$ cat config.mk
export PLATFORM = ihp-sg13g2
export DESIGN_NAME = asym_fifo_flat
export DESIGN_NICKNAME = d
export VERILOG_FILES = /design/src/rtl/asym_fifo_pkg.sv /design/src/rtl/asym_fifo_if.sv /design/src/rtl/asym_fifo_ctrl.sv /design/src/rtl/asym_fifo.sv /design/src/flat_wrapper.sv
export SDC_FILE = /design/constraint.sdc
export NUM_CORES = 1
export LEC_CHECK = 0
export BUFFER_PORTS_ARGS = -buffer_cell sg13g2_buf_2
export CELL_PAD_IN_SITES_DETAIL_PLACEMENT = 0
export CELL_PAD_IN_SITES_GLOBAL_PLACEMENT = 2
export CORE_MARGIN = 18
export CORE_UTILIZATION = 35
export DETAILED_ROUTE_END_ITERATION = 7
export GPL_ROUTABILITY_DRIVEN = 0
export PLACE_DENSITY = 0.78
export SYNTH_ARGS = -nofsm -noshare
export SYNTH_HDL_FRONTEND = slang
export SYNTH_SLANG_ARGS = --single-unit
$ cat constraint.sdc
create_clock -name clk -period 3.2 [get_ports clk]
set_clock_uncertainty 0.15 [all_clocks]
set_input_delay 0.32 -clock clk [delete_from_list [all_inputs] [get_ports clk]]
set_output_delay 0.32 -clock clk [all_outputs]
set_load 0.005 [all_outputs]
$ cat src/rtl/asym_fifo_pkg.sv
// Shared helpers for the asymmetric FIFO: free-slot arithmetic and parameter legality checks.
// Combinational only; no latency or backpressure of its own.
package asym_fifo_pkg;

  function automatic int slots_free(int depth, int cnt);
    return depth - cnt;
  endfunction

  function automatic bit is_pow2(int v);
    return (v >= 1) && ((v & (v - 1)) == 0);
  endfunction

  function automatic bit depth_fits_ratio(int depth, int ratio);
    return (ratio >= 1) && ((depth % ratio) == 0);
  endfunction

endpackage

$ cat src/rtl/asym_fifo_if.sv
// Wide-write / narrow-read FIFO bus: write and pop requests plus data, occupancy and status flags.
// Producer/consumer side uses master; the FIFO uses slave.
interface asym_fifo_if #(
  parameter int DATA_W     = 8,
  parameter int RATIO      = 2,
  parameter int ADDR_WIDTH = 3
);
  logic                      wr;
  logic [RATIO*DATA_W-1:0]   w_data;
  logic                      rd;
  logic [DATA_W-1:0]         r_data;
  logic                      full;
  logic                      empty;
  logic                      almost_full;
  logic [ADDR_WIDTH:0]       count;
  logic                      wr_err;
  logic                      rd_err;

  modport master (
    output wr, w_data, rd,
    input  r_data, full, empty, almost_full, count, wr_err, rd_err
  );

  modport slave (
    input  wr, w_data, rd,
    output r_data, full, empty, almost_full, count, wr_err, rd_err
  );
endinterface

$ cat src/rtl/asym_fifo_ctrl.sv
// Pointer/occupancy control: wr_ptr steps by RATIO, rd_ptr by 1; flags and errors follow one edge later.
// Backpressure: writes refused while full, pops refused while empty, each refusal pulses its error flag.
module asym_fifo_ctrl
  import asym_fifo_pkg::*;
#(
  parameter int RATIO      = 2,
  parameter int ADDR_WIDTH = 3,
  parameter int AF_LEVEL   = 6
) (
  input  logic                  clk,
  input  logic                  reset,
  input  logic                  wr,
  input  logic                  rd,
  output logic [ADDR_WIDTH-1:0] w_addr,
  output logic [ADDR_WIDTH-1:0] r_addr,
  output logic                  we,
  output logic [ADDR_WIDTH:0]   count,
  output logic                  full,
  output logic                  empty,
  output logic                  almost_full,
  output logic                  wr_err,
  output logic                  rd_err
);
  localparam int DEPTH = 2 ** ADDR_WIDTH;
  localparam int CW    = ADDR_WIDTH + 2;
  localparam logic [CW-1:0]         RATIO_INC = CW'(RATIO);
  localparam logic [ADDR_WIDTH-1:0] PTR_STEP  = ADDR_WIDTH'(RATIO);
  localparam logic [ADDR_WIDTH-1:0] PTR_ONE   = ADDR_WIDTH'(1);

  logic [ADDR_WIDTH-1:0] wr_ptr;
  logic [ADDR_WIDTH-1:0] rd_ptr;
  logic [ADDR_WIDTH:0]   count_q;
  logic                  wr_err_q;
  logic                  rd_err_q;
  logic                  wr_acc;
  logic                  rd_acc;
  logic [CW-1:0]         count_next;

  // Accept decisions use only the registered occupancy, never the post-operation value.
  always_comb begin
    empty       = (count_q == '0);
    full        = slots_free(DEPTH, int'(count_q)) < RATIO;
    almost_full = int'(count_q) >= AF_LEVEL;
    wr_acc      = wr & ~full;
    rd_acc      = rd & ~empty;
    count_next  = {1'b0, count_q};
    if (wr_acc) count_next = count_next + RATIO_INC;
    if (rd_acc) count_next = count_next - CW'(1);
  end

  always_ff @(posedge clk) begin
    if (reset) begin
      wr_ptr   <= '0;
      rd_ptr   <= '0;
      count_q  <= '0;
      wr_err_q <= 1'b0;
      rd_err_q <= 1'b0;
    end else begin
      if (wr_acc) wr_ptr <= wr_ptr + PTR_STEP;
      if (rd_acc) rd_ptr <= rd_ptr + PTR_ONE;
      count_q  <= count_next[ADDR_WIDTH:0];
      wr_err_q <= wr & full;
      rd_err_q <= rd & empty;
    end
  end

  occupancy_bounded: assert property (@(posedge clk) disable iff (reset)
    count_next <= CW'(DEPTH));

  // Reset must also suppress the storage write issued in the same cycle.
  assign we     = wr_acc & ~reset;
  assign w_addr = wr_ptr;
  assign r_addr = rd_ptr;
  assign count  = count_q;
  assign wr_err = wr_err_q;
  assign rd_err = rd_err_q;

endmodule

$ cat src/rtl/asym_fifo.sv
// Asymmetric FIFO: RATIO*DATA_W words in, DATA_W slices out LS-slice first, first-word-fall-through, 1-cycle latency.
// Backpressure: full when fewer than RATIO slots are free; refused writes/pops flag wr_err/rd_err.
module asym_fifo
  import asym_fifo_pkg::*;
#(
  parameter int DATA_W     = 8,
  parameter int RATIO      = 2,
  parameter int ADDR_WIDTH = 3,
  parameter int AF_LEVEL   = 6
) (
  input  logic           clk,
  input  logic           reset,
  asym_fifo_if.slave     bus
);
  localparam int DEPTH = 2 ** ADDR_WIDTH;

  if (!is_pow2(RATIO)) begin : g_bad_ratio
    $error("asym_fifo: RATIO must be a power of 2 and at least 1");
  end
  if (!depth_fits_ratio(DEPTH, RATIO)) begin : g_bad_depth
    $error("asym_fifo: DEPTH must be a multiple of RATIO");
  end

  logic [DATA_W-1:0]     mem [DEPTH];
  logic [ADDR_WIDTH-1:0] w_addr;
  logic [ADDR_WIDTH-1:0] r_addr;
  logic                  we;

  asym_fifo_ctrl #(
    .RATIO      (RATIO),
    .ADDR_WIDTH (ADDR_WIDTH),
    .AF_LEVEL   (AF_LEVEL)
  ) u_ctrl (
    .clk         (clk),
    .reset       (reset),
    .wr          (bus.wr),
    .rd          (bus.rd),
    .w_addr      (w_addr),
    .r_addr      (r_addr),
    .we          (we),
    .count       (bus.count),
    .full        (bus.full),
    .empty       (bus.empty),
    .almost_full (bus.almost_full),
    .wr_err      (bus.wr_err),
    .rd_err      (bus.rd_err)
  );

  // A word never straddles the wrap since DEPTH is a multiple of RATIO.
  always_ff @(posedge clk) begin
    if (we) begin
      for (int i = 0; i < RATIO; i++) begin
        mem[w_addr + ADDR_WIDTH'(i)] <= bus.w_data[i*DATA_W +: DATA_W];
      end
    end
  end

  assign bus.r_data = mem[r_addr];

endmodule
$ cat src/flat_wrapper.sv
// flat-port wrapper written by rule: the top's interface ports become plain ports
module asym_fifo_flat import asym_fifo_pkg::*;
#(
  parameter int DATA_W     = 8,
  parameter int RATIO      = 2,
  parameter int ADDR_WIDTH = 3,
  parameter int AF_LEVEL   = 6
)
  (clk, reset, bus_wr, bus_w_data, bus_rd, bus_r_data, bus_full, bus_empty, bus_almost_full, bus_count, bus_wr_err, bus_rd_err);
  asym_fifo_if #(.DATA_W(DATA_W), .RATIO(RATIO), .ADDR_WIDTH(ADDR_WIDTH)) bus_i ();
  input  logic clk;
  input  logic reset;
  input wire logic [$bits(bus_i.wr)-1:0] bus_wr;
  input wire logic [$bits(bus_i.w_data)-1:0] bus_w_data;
  input wire logic [$bits(bus_i.rd)-1:0] bus_rd;
  output wire logic [$bits(bus_i.r_data)-1:0] bus_r_data;
  output wire logic [$bits(bus_i.full)-1:0] bus_full;
  output wire logic [$bits(bus_i.empty)-1:0] bus_empty;
  output wire logic [$bits(bus_i.almost_full)-1:0] bus_almost_full;
  output wire logic [$bits(bus_i.count)-1:0] bus_count;
  output wire logic [$bits(bus_i.wr_err)-1:0] bus_wr_err;
  output wire logic [$bits(bus_i.rd_err)-1:0] bus_rd_err;
  assign bus_i.wr = bus_wr;
  assign bus_i.w_data = bus_w_data;
  assign bus_i.rd = bus_rd;
  assign bus_r_data = bus_i.r_data;
  assign bus_full = bus_i.full;
  assign bus_empty = bus_i.empty;
  assign bus_almost_full = bus_i.almost_full;
  assign bus_count = bus_i.count;
  assign bus_wr_err = bus_i.wr_err;
  assign bus_rd_err = bus_i.rd_err;
  asym_fifo #(.DATA_W(DATA_W), .RATIO(RATIO), .ADDR_WIDTH(ADDR_WIDTH), .AF_LEVEL(AF_LEVEL)) u_core (.clk(clk), .reset(reset), .bus(bus_i));
endmodule
==> metrics.txt, run 1 <==
capturing element of the worst setup path bus_r_data[0]; Crit path arrival time between 1 and 1.5 ns; CP startpoint kind register; hold bufs inserted after CTS 0; ratio of final minimum period to clock period 0.5960; Routed Metal2 length 5.643 mm; slowest cell on the critical path sg13g2_buf_1; # DRC 0; final hold violation count 0; die outline width 173.5 um; maximum VDD drop between 0.002 and 0.0025 V; Post-Place Setup Slack 1.282 ns; HP Class in2reg; CTS tree built; Tot GR Track Use 0.04935; Metal2 track demand over resource 0.1253; Post-CTS Resized 0; instance count along the most critical hold path 2; Synth top area share 0.5775; Skew-Pair Late Insertion Delay 0.34 ns; die area 0.03010 mm2; number of clock buffers inserted by TritonCTS 17; CP delay by family, top multiplexers; slowest cell delay on critical path 0.36 ns; reg-to-reg endpoint u_core.mem[7][6]; final routed wire length divided by cell count 26.31 um; number of buffers inserted by post-CTS setup repair 0; Final nets 403; largest net degree at the start of global routing 17; Die Y-Extent 173.5 um; Metal4 Routed Length 52 um; final number of setup-violating endpoints 0; number of cells produced by synthesis 246; setup slack, reg-to-reg 1.55 ns; Cell Rows 36; GR Overflow Total 0; final period demand of the worst path 1.907 ns; number of pins exceeding their max-slew limit in the final report 0; busiest grt layer Metal2; maxcap violations 0; highest clock rate 0.5244 GHz; leakage power total 714.2 nW; number of storage elements in the synthesis netlist 78; Synth-to-Final Area Change 18.56%; number of warnings issued by yosys 1; critical path endpoint category primary output; total number of clock tree sinks 78; Metal3 global-route usage 0.07769; input/output buffers 36; Std-Cell Core Area 0.01862 mm2; Metal4 usage in global routing 0; buffers from clock root to sink, at most 2; Avg Inst Size Synth 26.90 um2; critical path depth in cells 4; required arrival time at the worst endpoint between 2 and 3 ns; most common flop cell mapped by yosys sg13g2_dfrbpq_1; number of diodes added for antenna fixing 0; cell taking the most area after synthesis sg13g2_dfrbpq_1; Worst R2R Start u_core.u_ctrl.count[1]; tap cells 0; aggregate routed wire length 10.08 mm; Clock H-tree levels 4; max-fanout violation count 1; number of DRC violations after detailed-routing iteration 0 82; per-cell via count in the routed design approximately 5.6; sequential cell area fraction in the yosys report 0.5775; largest driver fanout on the critical path 8; final instance area 0.007845 mm2; final-layout setup total negative slack 0 ns; root buffer selected by CTS sg13g2_buf_4; Netlist Area Pre-Place 0.006617 mm2; hpwl dp 7.593 mm; antenna violation net count after detailed routing 0; unrepaired setup endpoints after global routing false; Worst slew margin 0.8204; ranking of synthesized cells by area sg13g2_dfrbpq_1 58%, sg13g2_mux2_1 15%, sg13g2_mux4_1 9.2%, sg13g2_mux2_2 5.4%, sg13g2_buf_8 1.4%; clock transition at the register clock pins on the worst setup and hold paths after CTS 0.03 ns; Metal3 routed WL approximately 4.4 mm; number of antenna violations at the first check in global routing 0; number of cells on the worst reg-to-reg path 6; run status complete, but fails checks; via count 2140; crit-path cells buf_1 -> mux4_1 -> mux2_1 -> buf_2; smallest setup slack after layout 1.293 ns; distinct cell type count after synthesis 30; number of global-route vias before repair ~2400; wire length of the first global-routing pass 16.37 mm; category of the most critical setup path reg2out; fraction of the core area covered by cells at the end of the flow 0.4214; fraction of final layout cells sized beyond drive strength 1 0.1984; P per Cell Area 344.5 mW/mm2; post-placement cell area 0.007426 mm2; total I/O pin count 37; crit path buf inv count 2; effective utilization at floorplan 0.3555; measured slew at the worst slew-check pin 0.4503 ns; violated checks max-fanout violations; first drt pass iteration count 4
## metrics by stage
| stage | total power [W] | instances | hold WS [ns] |
|---|---|---|---|
| floorplan | 0.001982 | 323 | 0.1485 |
| global placement | 0.002080 | 363 | 0.1576 |
| detailed placement | 0.002092 | 363 | 0.1597 |
| CTS | 0.002728 | 382 | 0.006243 |
| global route | 0.002821 | 383 | 0.02110 |
| finish | 0.002703 | 383 | 0.05188 |
## how the worst min path moves through the flow
stage                           startpoint                endpoint  slack [ns]
after CTS                            reset  u_core.u_ctrl.count[3]       0.006
after detailed placement  u_core.mem[0][6]        u_core.mem[0][6]        0.16
after floorplan           u_core.mem[6][0]        u_core.mem[6][0]        0.15
final                        bus_w_data[1]        u_core.mem[4][1]        0.05
after global routing         bus_w_data[5]        u_core.mem[4][5]        0.02
after global placement    u_core.mem[2][7]        u_core.mem[2][7]        0.16
## flip-flops by register name, summed over array words and instances, names as in the netlist, named ones only
| register | count |
|---|---|
| u_core.mem | 64 |
| u_core.u_ctrl.count | 4 |
| u_core.u_ctrl.r_addr | 3 |
| u_core.u_ctrl.w_addr | 2 |
| u_core.u_ctrl.rd_err | 1 |
| u_core.u_ctrl.wr_err | 1 |
## synthesized netlist by cell type, types with 4 or more instances
cell type        instances
sg13g2_dfrbpq_1         78
sg13g2_mux2_1           54
sg13g2_mux2_2           18
sg13g2_mux4_1           16
sg13g2_nor2_1            9
sg13g2_buf_1             8
sg13g2_inv_1             7
sg13g2_o21ai_1           6
sg13g2_nand2_1           5
sg13g2_a21oi_1           4
sg13g2_buf_8             4
sg13g2_nor3_1            4
sg13g2_nor3_2            4
## layout make-up
class | instances | area [um2]
flip-flops and latches | 78 | 3821
clock inverters | 2 | 10.89
multi-input cells | 146 | 2544
inverters | 7 | 38.10
fillers | 1114 | 10770
tie cells | 78 | 566.1
repair buffers | 55 | 473.6
clock buffers | 17 | 391.9
## placed cells by master, fill, tap and decap left out
cell type / instances
sg13g2_nand2_1: 5
sg13g2_mux2_2: 18
sg13g2_a22oi_1: 1
sg13g2_xor2_1: 3
sg13g2_buf_2: 36
sg13g2_nand2b_1: 3
sg13g2_nor2_1: 9
sg13g2_nand4_1: 2
sg13g2_nor2b_2: 1
sg13g2_o21ai_1: 6
sg13g2_nor3_1: 4
sg13g2_dfrbpq_1: 78
sg13g2_mux2_1: 54
sg13g2_inv_1: 9
sg13g2_buf_4: 1
sg13g2_a221oi_1: 1
sg13g2_tiehi: 78
sg13g2_nor2b_1: 3
sg13g2_and2_1: 1
sg13g2_a21o_1: 2
sg13g2_or4_1: 1
sg13g2_nand3b_1: 1
sg13g2_dlygate4sd3_1: 1
sg13g2_nand3_1: 3
sg13g2_buf_1: 18
sg13g2_nor4_1: 1
sg13g2_buf_8: 16
sg13g2_xnor2_1: 3
sg13g2_a21oi_1: 4
sg13g2_nor3_2: 4
sg13g2_mux4_1: 16
## cells by family (layout without fill, tap and decap cells)
| group | after synthesis | count (layout) | synth area share |
|---|---|---|---|
| other cells | 1 | 78 | 0.001097 |
| xor+xnor | 6 | 6 | 0.01316 |
| flops | 78 | 78 | 0.5775 |
| simple gates | 38 | 38 | 0.05539 |
| compound gates | 14 | 14 | 0.02138 |
| mux | 88 | 88 | 0.2945 |
| buf+inv | 21 | 81 | 0.03702 |
## where the power goes
part / internal, W / total, W / switching [W]
Combinational: 0.000232 / 0.000339 / 0.000107
Sequential: 0.00165 / 0.00173 / 0.0000835
Clock: 0.000379 / 0.000631 / 0.000251
Total: 0.00226 / 0.00270 / 0.000442
## routing by layer
layer / share of wire / vias up
Metal1: - / 1172
Metal2: 0.56 / 953
Metal3: 0.43 / 15
Metal4: 0.0052 / 0
Metal5: 0 / -
No activity file was read; power rests on OpenSTA's default activity.
==> run 2: changes to the inputs <==
PLACE_DENSITY = 0.81   (was 0.78)
clock period = 1.6 ns   (was 3.2 ns; I/O delays follow)
==> run 2 against run 1 <==
The flow still finishes with violations (max-fanout violations). Die area stayed put. Clock power grew 98%. First-iteration DRC count increased by 12%. Highest routed layer unchanged.
==> metrics.txt, run 2 (synthesis gave the netlist of run 1 again) <==
tap cells 0 (unchanged); final period demand of the worst path 1.524 ns; launching element of the worst setup path bus_wr; register with the highest flop count u_core.mem; GR Overflow Total 0 (unchanged); Synth-to-Final Area Change 24.05%; fraction of final layout cells sized beyond drive strength 1 0.2159 (+0.01745); setup slack, reg-to-reg 0.15 ns (-1.40 ns); wire length of the first global-routing pass 15.92 mm (-2.8%); Min-Delay Startpoint bus_rd; hpwl dp 7.640 mm (+0.63%); fillcell total 1075 (-3.5%); number of DRC violations after detailed-routing iteration 0 92 (+12%); aggregate routed wire length 10.12 mm (+0.37%); per-cell via count in the routed design 5.419 (-3.0%); number of buffers inserted by post-CTS setup repair 0 (unchanged); root buffer selected by CTS sg13g2_buf_4; largest net degree at the start of global routing 17 (unchanged); via count 2184 (+2.1%); highest clock rate 0.6560 GHz; number of diodes added for antenna fixing 0 (unchanged); HP Class in2reg; Fin Hold WS 0.03540 ns (-0.01648 ns); buffers from clock root to sink, at most 2 (unchanged); die outline width 173.5 um (unchanged); Crit path arrival time 1.59 ns (+0.15 ns); max-fanout violation count 1 (unchanged); critical path endpoint category register; crit path buf inv count 3 (+1); number of cells on the worst reg-to-reg path 5 (-1); maxcap violations 0 (unchanged); ratio of final minimum period to clock period 0.9527; # DRC 0 (unchanged); total number of clock tree sinks 78 (unchanged); Skew-Pair Late Insertion Delay 0.33 ns (about the same); final hold violation count 0 (unchanged); Worst slew margin 0.8640 (+0.04361); required arrival time at the worst endpoint 1.66 ns (-1.07 ns); number of clock buffers inserted by TritonCTS 17 (unchanged); most frequent cells in the layout 78 x sg13g2_tiehi, 76 x sg13g2_dfrbpq_1, 54 x sg13g2_mux2_1; number of pins exceeding their max-slew limit in the final report 0 (unchanged); input/output buffers 36 (unchanged); antenna violation net count after detailed routing 0 (unchanged); die area 0.03010 mm2 (unchanged); slowest cell on the critical path sg13g2_dlygate4sd3_1; clock transition at the register clock pins on the worst setup and hold paths after CTS 0.03 ns (about the same); number of antenna violations at the first check in global routing 0 (unchanged); measured slew at the worst slew-check pin 0.3410 ns (-0.1093 ns); effective utilization at floorplan 0.3555 (unchanged); final-layout setup total negative slack 0 ns (unchanged); first drt pass iteration count 4 (unchanged); Tot GR Track Use 0.04724 (-0.002107); violated checks max-fanout violations; largest driver fanout on the critical path 7 (-1); CP startpoint kind input pin; flip-flop count of the largest register after layout 64 (unchanged); slowest cell delay on critical path 0.34 ns (-0.02 ns); number of global-route vias before repair 2430 (+1.0%); CP delay by family, top buffers and inverters; worst min-delay path endpoint u_core.u_ctrl.rd_err; maximum VDD drop 0.004892 V (+97%); Worst R2R Start u_core.u_ctrl.count[3]; Std-Cell Core Area 0.01862 mm2 (unchanged); Clock H-tree levels 4 (unchanged); Overall Power 0.005425 W (+100%); CTS tree built; instance count along the most critical hold path 4 (+2); Cell Rows 36 (unchanged); Die Y-Extent 173.5 um (unchanged); run status complete, but fails checks; category of the most critical setup path in2reg; final number of setup-violating endpoints 0 (unchanged); P per Cell Area 661.0 mW/mm2 (+92%); Final nets 423 (+5.0%); final routed wire length divided by cell count 25.10 um (-4.6%); unrepaired setup endpoints after global routing false; reg-to-reg endpoint u_core.mem[0][2]; most common library cell in the layout ignoring fill and taps sg13g2_tiehi; crit-path cells dlygate4sd3_1 -> buf_2 -> nor2b_2 -> nand3b_1 -> nor3_2 -> buf_1 -> mux2_2; leakage power total 703.8 nW (-1.5%); total I/O pin count 37 (unchanged)
run 2: worst max-delay path by stage:
stage                                  end  cells past startpoint
finish                    u_core.mem[0][2]                      7
global route        u_core.u_ctrl.count[3]                      6
CTS                          bus_r_data[1]                      4
detailed placement        u_core.mem[0][4]                      6
global placement          u_core.mem[0][0]                      6
floorplan                 u_core.mem[5][6]                      6
run 2: metal layers:
metal,up-vias,track usage,wire length (um)
Metal1,1212,-,-
Metal2,955,0.1195,5692
Metal3,17,0.07474,4355
Metal4,0,0,68
Metal5,-,0,0
run 2: layout make-up:
cell class / count / area (um2) / area share
sequential: 78 / 3825 / 0.4660
multi-input combinational: 146 / 2544 / 0.3099
timing repair buffer: 75 / 832.8 / 0.1015
tie: 78 / 566.1 / 0.06897
clock buffer: 17 / 391.9 / 0.04775
inverter: 7 / 38.10 / 0.004642
clock inverter: 2 / 10.89 / 0.001326
run 2: worst register-to-register path, stage delays in order, from the launching register on:
cell,delay (ns)
sg13g2_dfrbpq_1,0.22
sg13g2_nor2b_2,0.13
sg13g2_nand3b_1,0.21
sg13g2_nor3_2,0.14
sg13g2_buf_1,0.24
sg13g2_mux2_2,0.23
run 2: per-stage QoR:
| step | util | setup slack [ns] | std cells | area [um2] |
|---|---|---|---|---|
| 5_1_grt | 0.4409 | 0.004533 | 403 | 8208 |
| 6_report | 0.4409 | 0.07567 | 403 | 8208 |
| 2_1_floorplan | - | 0.1731 | 323 | 7176 |
| 4_1_cts | 0.4404 | 0.01617 | 403 | 8197 |
| 3_3_place_gp | 0.4019 | 0.09335 | 365 | 7483 |
| 3_5_place_dp | 0.4019 | 0.07635 | 365 | 7483 |
run 2: what timing repair did:
action                     4_1_cts  5_1_grt
pin swaps                        0        0
hold endpoints to repair        68        0
gates resized for setup          1        4
setup endpoints to repair        6        7
hold buffers                    19        0
run 2: report_power, final:
part | total, W | internal, W | switching [W]
combinational | 0.000698 | 0.000487 | 0.000211
clock | 0.00125 | 0.000756 | 0.000498
sequential | 0.00347 | 0.00330 | 0.000173
total | 0.00543 | 0.00454 | 0.000881
==> run 3: changes to the inputs <==
PLACE_DENSITY = 0.69   (was 0.81)
==> run 3 against run 2 <==
The run still ends with max-fanout violations unresolved. Critical path depth decreased by 2. Combinational power about the same. Design area grew 0.55%. Total power is 0.11% higher. Register-to-register slack better by 0.03 ns. Global-route usage is 0.30 points higher. Count of clock-buffer cells in the layout unchanged. Flip-flop and latch count unchanged. Worst setup slack improved by 0.026 ns. Largest cell class unchanged. Highest routed layer unchanged.
==> metrics.txt, run 3 (synthesis gave the netlist of run 1 again) <==
first drt pass iteration count 4 (unchanged); number of diodes added for antenna fixing 0 (unchanged); Die Y-Extent 173.5 um (unchanged); root buffer selected by CTS sg13g2_buf_4; # DRC 0 (unchanged); number of clock buffers inserted by TritonCTS 17 (unchanged); Worst slew margin 0.8744 (+0.01040); HP Class reg2reg; internal power 0.004545 W (about the same); aggregate routed wire length 10.48 mm (+3.6%); measured slew at the worst slew-check pin 0.3149 ns (-0.02609 ns); crit-path cells buf_4 -> buf_8 -> mux4_1 -> mux2_1 -> buf_2; input/output buffers 36 (unchanged); CP startpoint kind register; wire length of the first global-routing pass 16.63 mm (+4.5%); most frequent cells in the layout 78 x sg13g2_tiehi, 77 x sg13g2_dfrbpq_1, 54 x sg13g2_mux2_1; violated checks max-fanout violations; flip-flop count of the largest register after layout 64 (unchanged); maxcap violations 0 (unchanged); unrepaired setup endpoints after global routing false; slowest cell delay on critical path 0.22 ns (-0.12 ns); via count 2173 (-0.50%); required arrival time at the worst endpoint 1.29 ns (-0.37 ns); Gate power share 0.128 (about the same); final-layout setup total negative slack 0 ns (unchanged); clock transition at the register clock pins on the worst setup and hold paths after CTS 0.03 ns (about the same); final instance area 0.008254 mm2 (+0.55%); register with the highest flop count u_core.mem; run status complete, but fails checks; number of cells on the worst reg-to-reg path 5 (unchanged); final routed wire length divided by cell count 25.68 um (+2.3%); most common library cell in the layout ignoring fill and taps sg13g2_tiehi; maximum VDD drop 0.002777 V (-43%); Synth-to-Final Area Change 24.73%; reg-to-reg endpoint u_core.mem[5][4]; largest net degree at the start of global routing 17 (unchanged); ratio of final minimum period to clock period 0.9366 (-0.01606); category of the most critical setup path reg2out; max-fanout violation count 1 (unchanged); Tot GR Track Use 0.05025 (+0.003015); total number of clock tree sinks 78 (unchanged); effective utilization at floorplan 0.3555 (unchanged); total I/O pin count 37 (unchanged); CTS tree built; Std-Cell Core Area 0.01862 mm2 (unchanged); DP Cell Count 370 (+1.4%); hpwl dp 7.743 mm (+1.3%); Clock H-tree levels 4 (unchanged); number of DRC violations after detailed-routing iteration 0 64 (-30%); post-placement cell area 0.007497 mm2 (+0.19%); number of global-route vias before repair 2477 (+1.9%); fraction of final layout cells sized beyond drive strength 1 0.2108 (-0.005097); setup slack, reg-to-reg 0.18 ns (+0.03 ns); critical path endpoint category primary output; highest clock rate 0.6673 GHz (+1.7%); capturing element of the worst setup path bus_r_data[5]; number of pins exceeding their max-slew limit in the final report 0 (unchanged); fraction of power spent switching nets 0.1632 (+0.0007818); power share of the sequential group 0.640 (about the same); Overall Power 0.005432 W (+0.11%); die outline width 173.5 um (unchanged); largest driver fanout on the critical path 4 (-3); buffers from clock root to sink, at most 2 (unchanged); GR Overflow Total 0 (unchanged); final number of setup-violating endpoints 0 (unchanged); Fin Hold WS 0.1665 ns (+0.1311 ns); Final nets 428 (+1.2%); final period demand of the worst path 1.499 ns (-0.02570 ns); P per Cell Area 658.1 mW/mm2 (-0.44%); Worst R2R Start u_core.u_ctrl.count[1]; antenna violation net count after detailed routing 0 (unchanged); Crit path arrival time 1.19 ns (-0.40 ns); Skew-Pair Late Insertion Delay 0.33 ns (about the same); filler-free cell count of the finished design 408 (+1.2%); die area 0.03010 mm2 (unchanged); reported net switching power 0.0008862 W (+0.59%); per-cell via count in the routed design 5.326 (-1.7%); Cell Rows 36 (unchanged); final hold violation count 0 (unchanged); clock network fraction of total power 0.232 (about the same); tap cells 0 (unchanged); slowest cell on the critical path sg13g2_mux4_1; number of antenna violations at the first check in global routing 0 (unchanged); leakage power total 695.5 nW (-1.2%)
run 3: cell types whose count changed in the layout (fill, tap and decap cells not counted), sizes merged:
cell / previous run / this run
buf: 73 / 78
run 3: worst min path at each step:
stage	end	startpoint	slack [ns]	cells past startpoint
finish	u_core.mem[6][3]	u_core.mem[6][3]	0.17	1
floorplan	u_core.u_ctrl.wr_err	reset	0.13	2
global route	u_core.mem[7][7]	u_core.mem[7][7]	0.17	1
detailed placement	u_core.mem[0][6]	u_core.mem[0][6]	0.16	1
global placement	u_core.mem[2][7]	u_core.mem[2][7]	0.16	1
CTS	u_core.mem[1][5]	u_core.mem[1][5]	0.17	1
run 3: power by group through the flow:
stage                     Sequential [W]  Combinational, W  Clock [W]
after floorplan                  0.00343          0.000534          0
after global placement           0.00350          0.000671          0
after detailed placement         0.00351          0.000677          0
after CTS                        0.00348          0.000710    0.00130
after global routing             0.00352          0.000770    0.00137
final                            0.00347          0.000697    0.00126
run 3: timing repair:
item | in CTS | in global routing
hold endpoints to repair | 72 | 0
setup buffers | 0 | 0
endpoints found under the setup margin | 8 | 5
resized for setup | 4 | 4
hold buffers | 19 | 0
run 3: metrics by stage:
step	setup WS, ns	util
5_1_grt	0.004341	0.4434
2_1_floorplan	0.1731	-
6_report	0.1014	0.4434
3_3_place_gp	0.1733	0.4027
4_1_cts	0.001743	0.4418
3_5_place_dp	0.1473	0.4027
run 3: cell type report:
class | instances | area [um2]
fillers | 1097 | 10360
flip-flops and latches | 78 | 3823
multi-input cells | 146 | 2544
repair buffers | 80 | 880.0
tie cells | 78 | 566.1
clock buffers | 17 | 391.9
inverters | 7 | 38.10
clock inverters | 2 | 10.89
run 3: worst max-delay path: cells and delay by family, from the launching register on:
kind	cells	cell delay (ns)
DFF	1	0.19
buffers and inverters	3	0.31
muxes	2	0.35
run 3: metal layers:
layer	vias up	global-route usage	wire, um
Metal1	1223	-	-
Metal2	933	0.1286	5836
Metal3	17	0.07838	4576
Metal4	0	0	65
Metal5	-	0	0
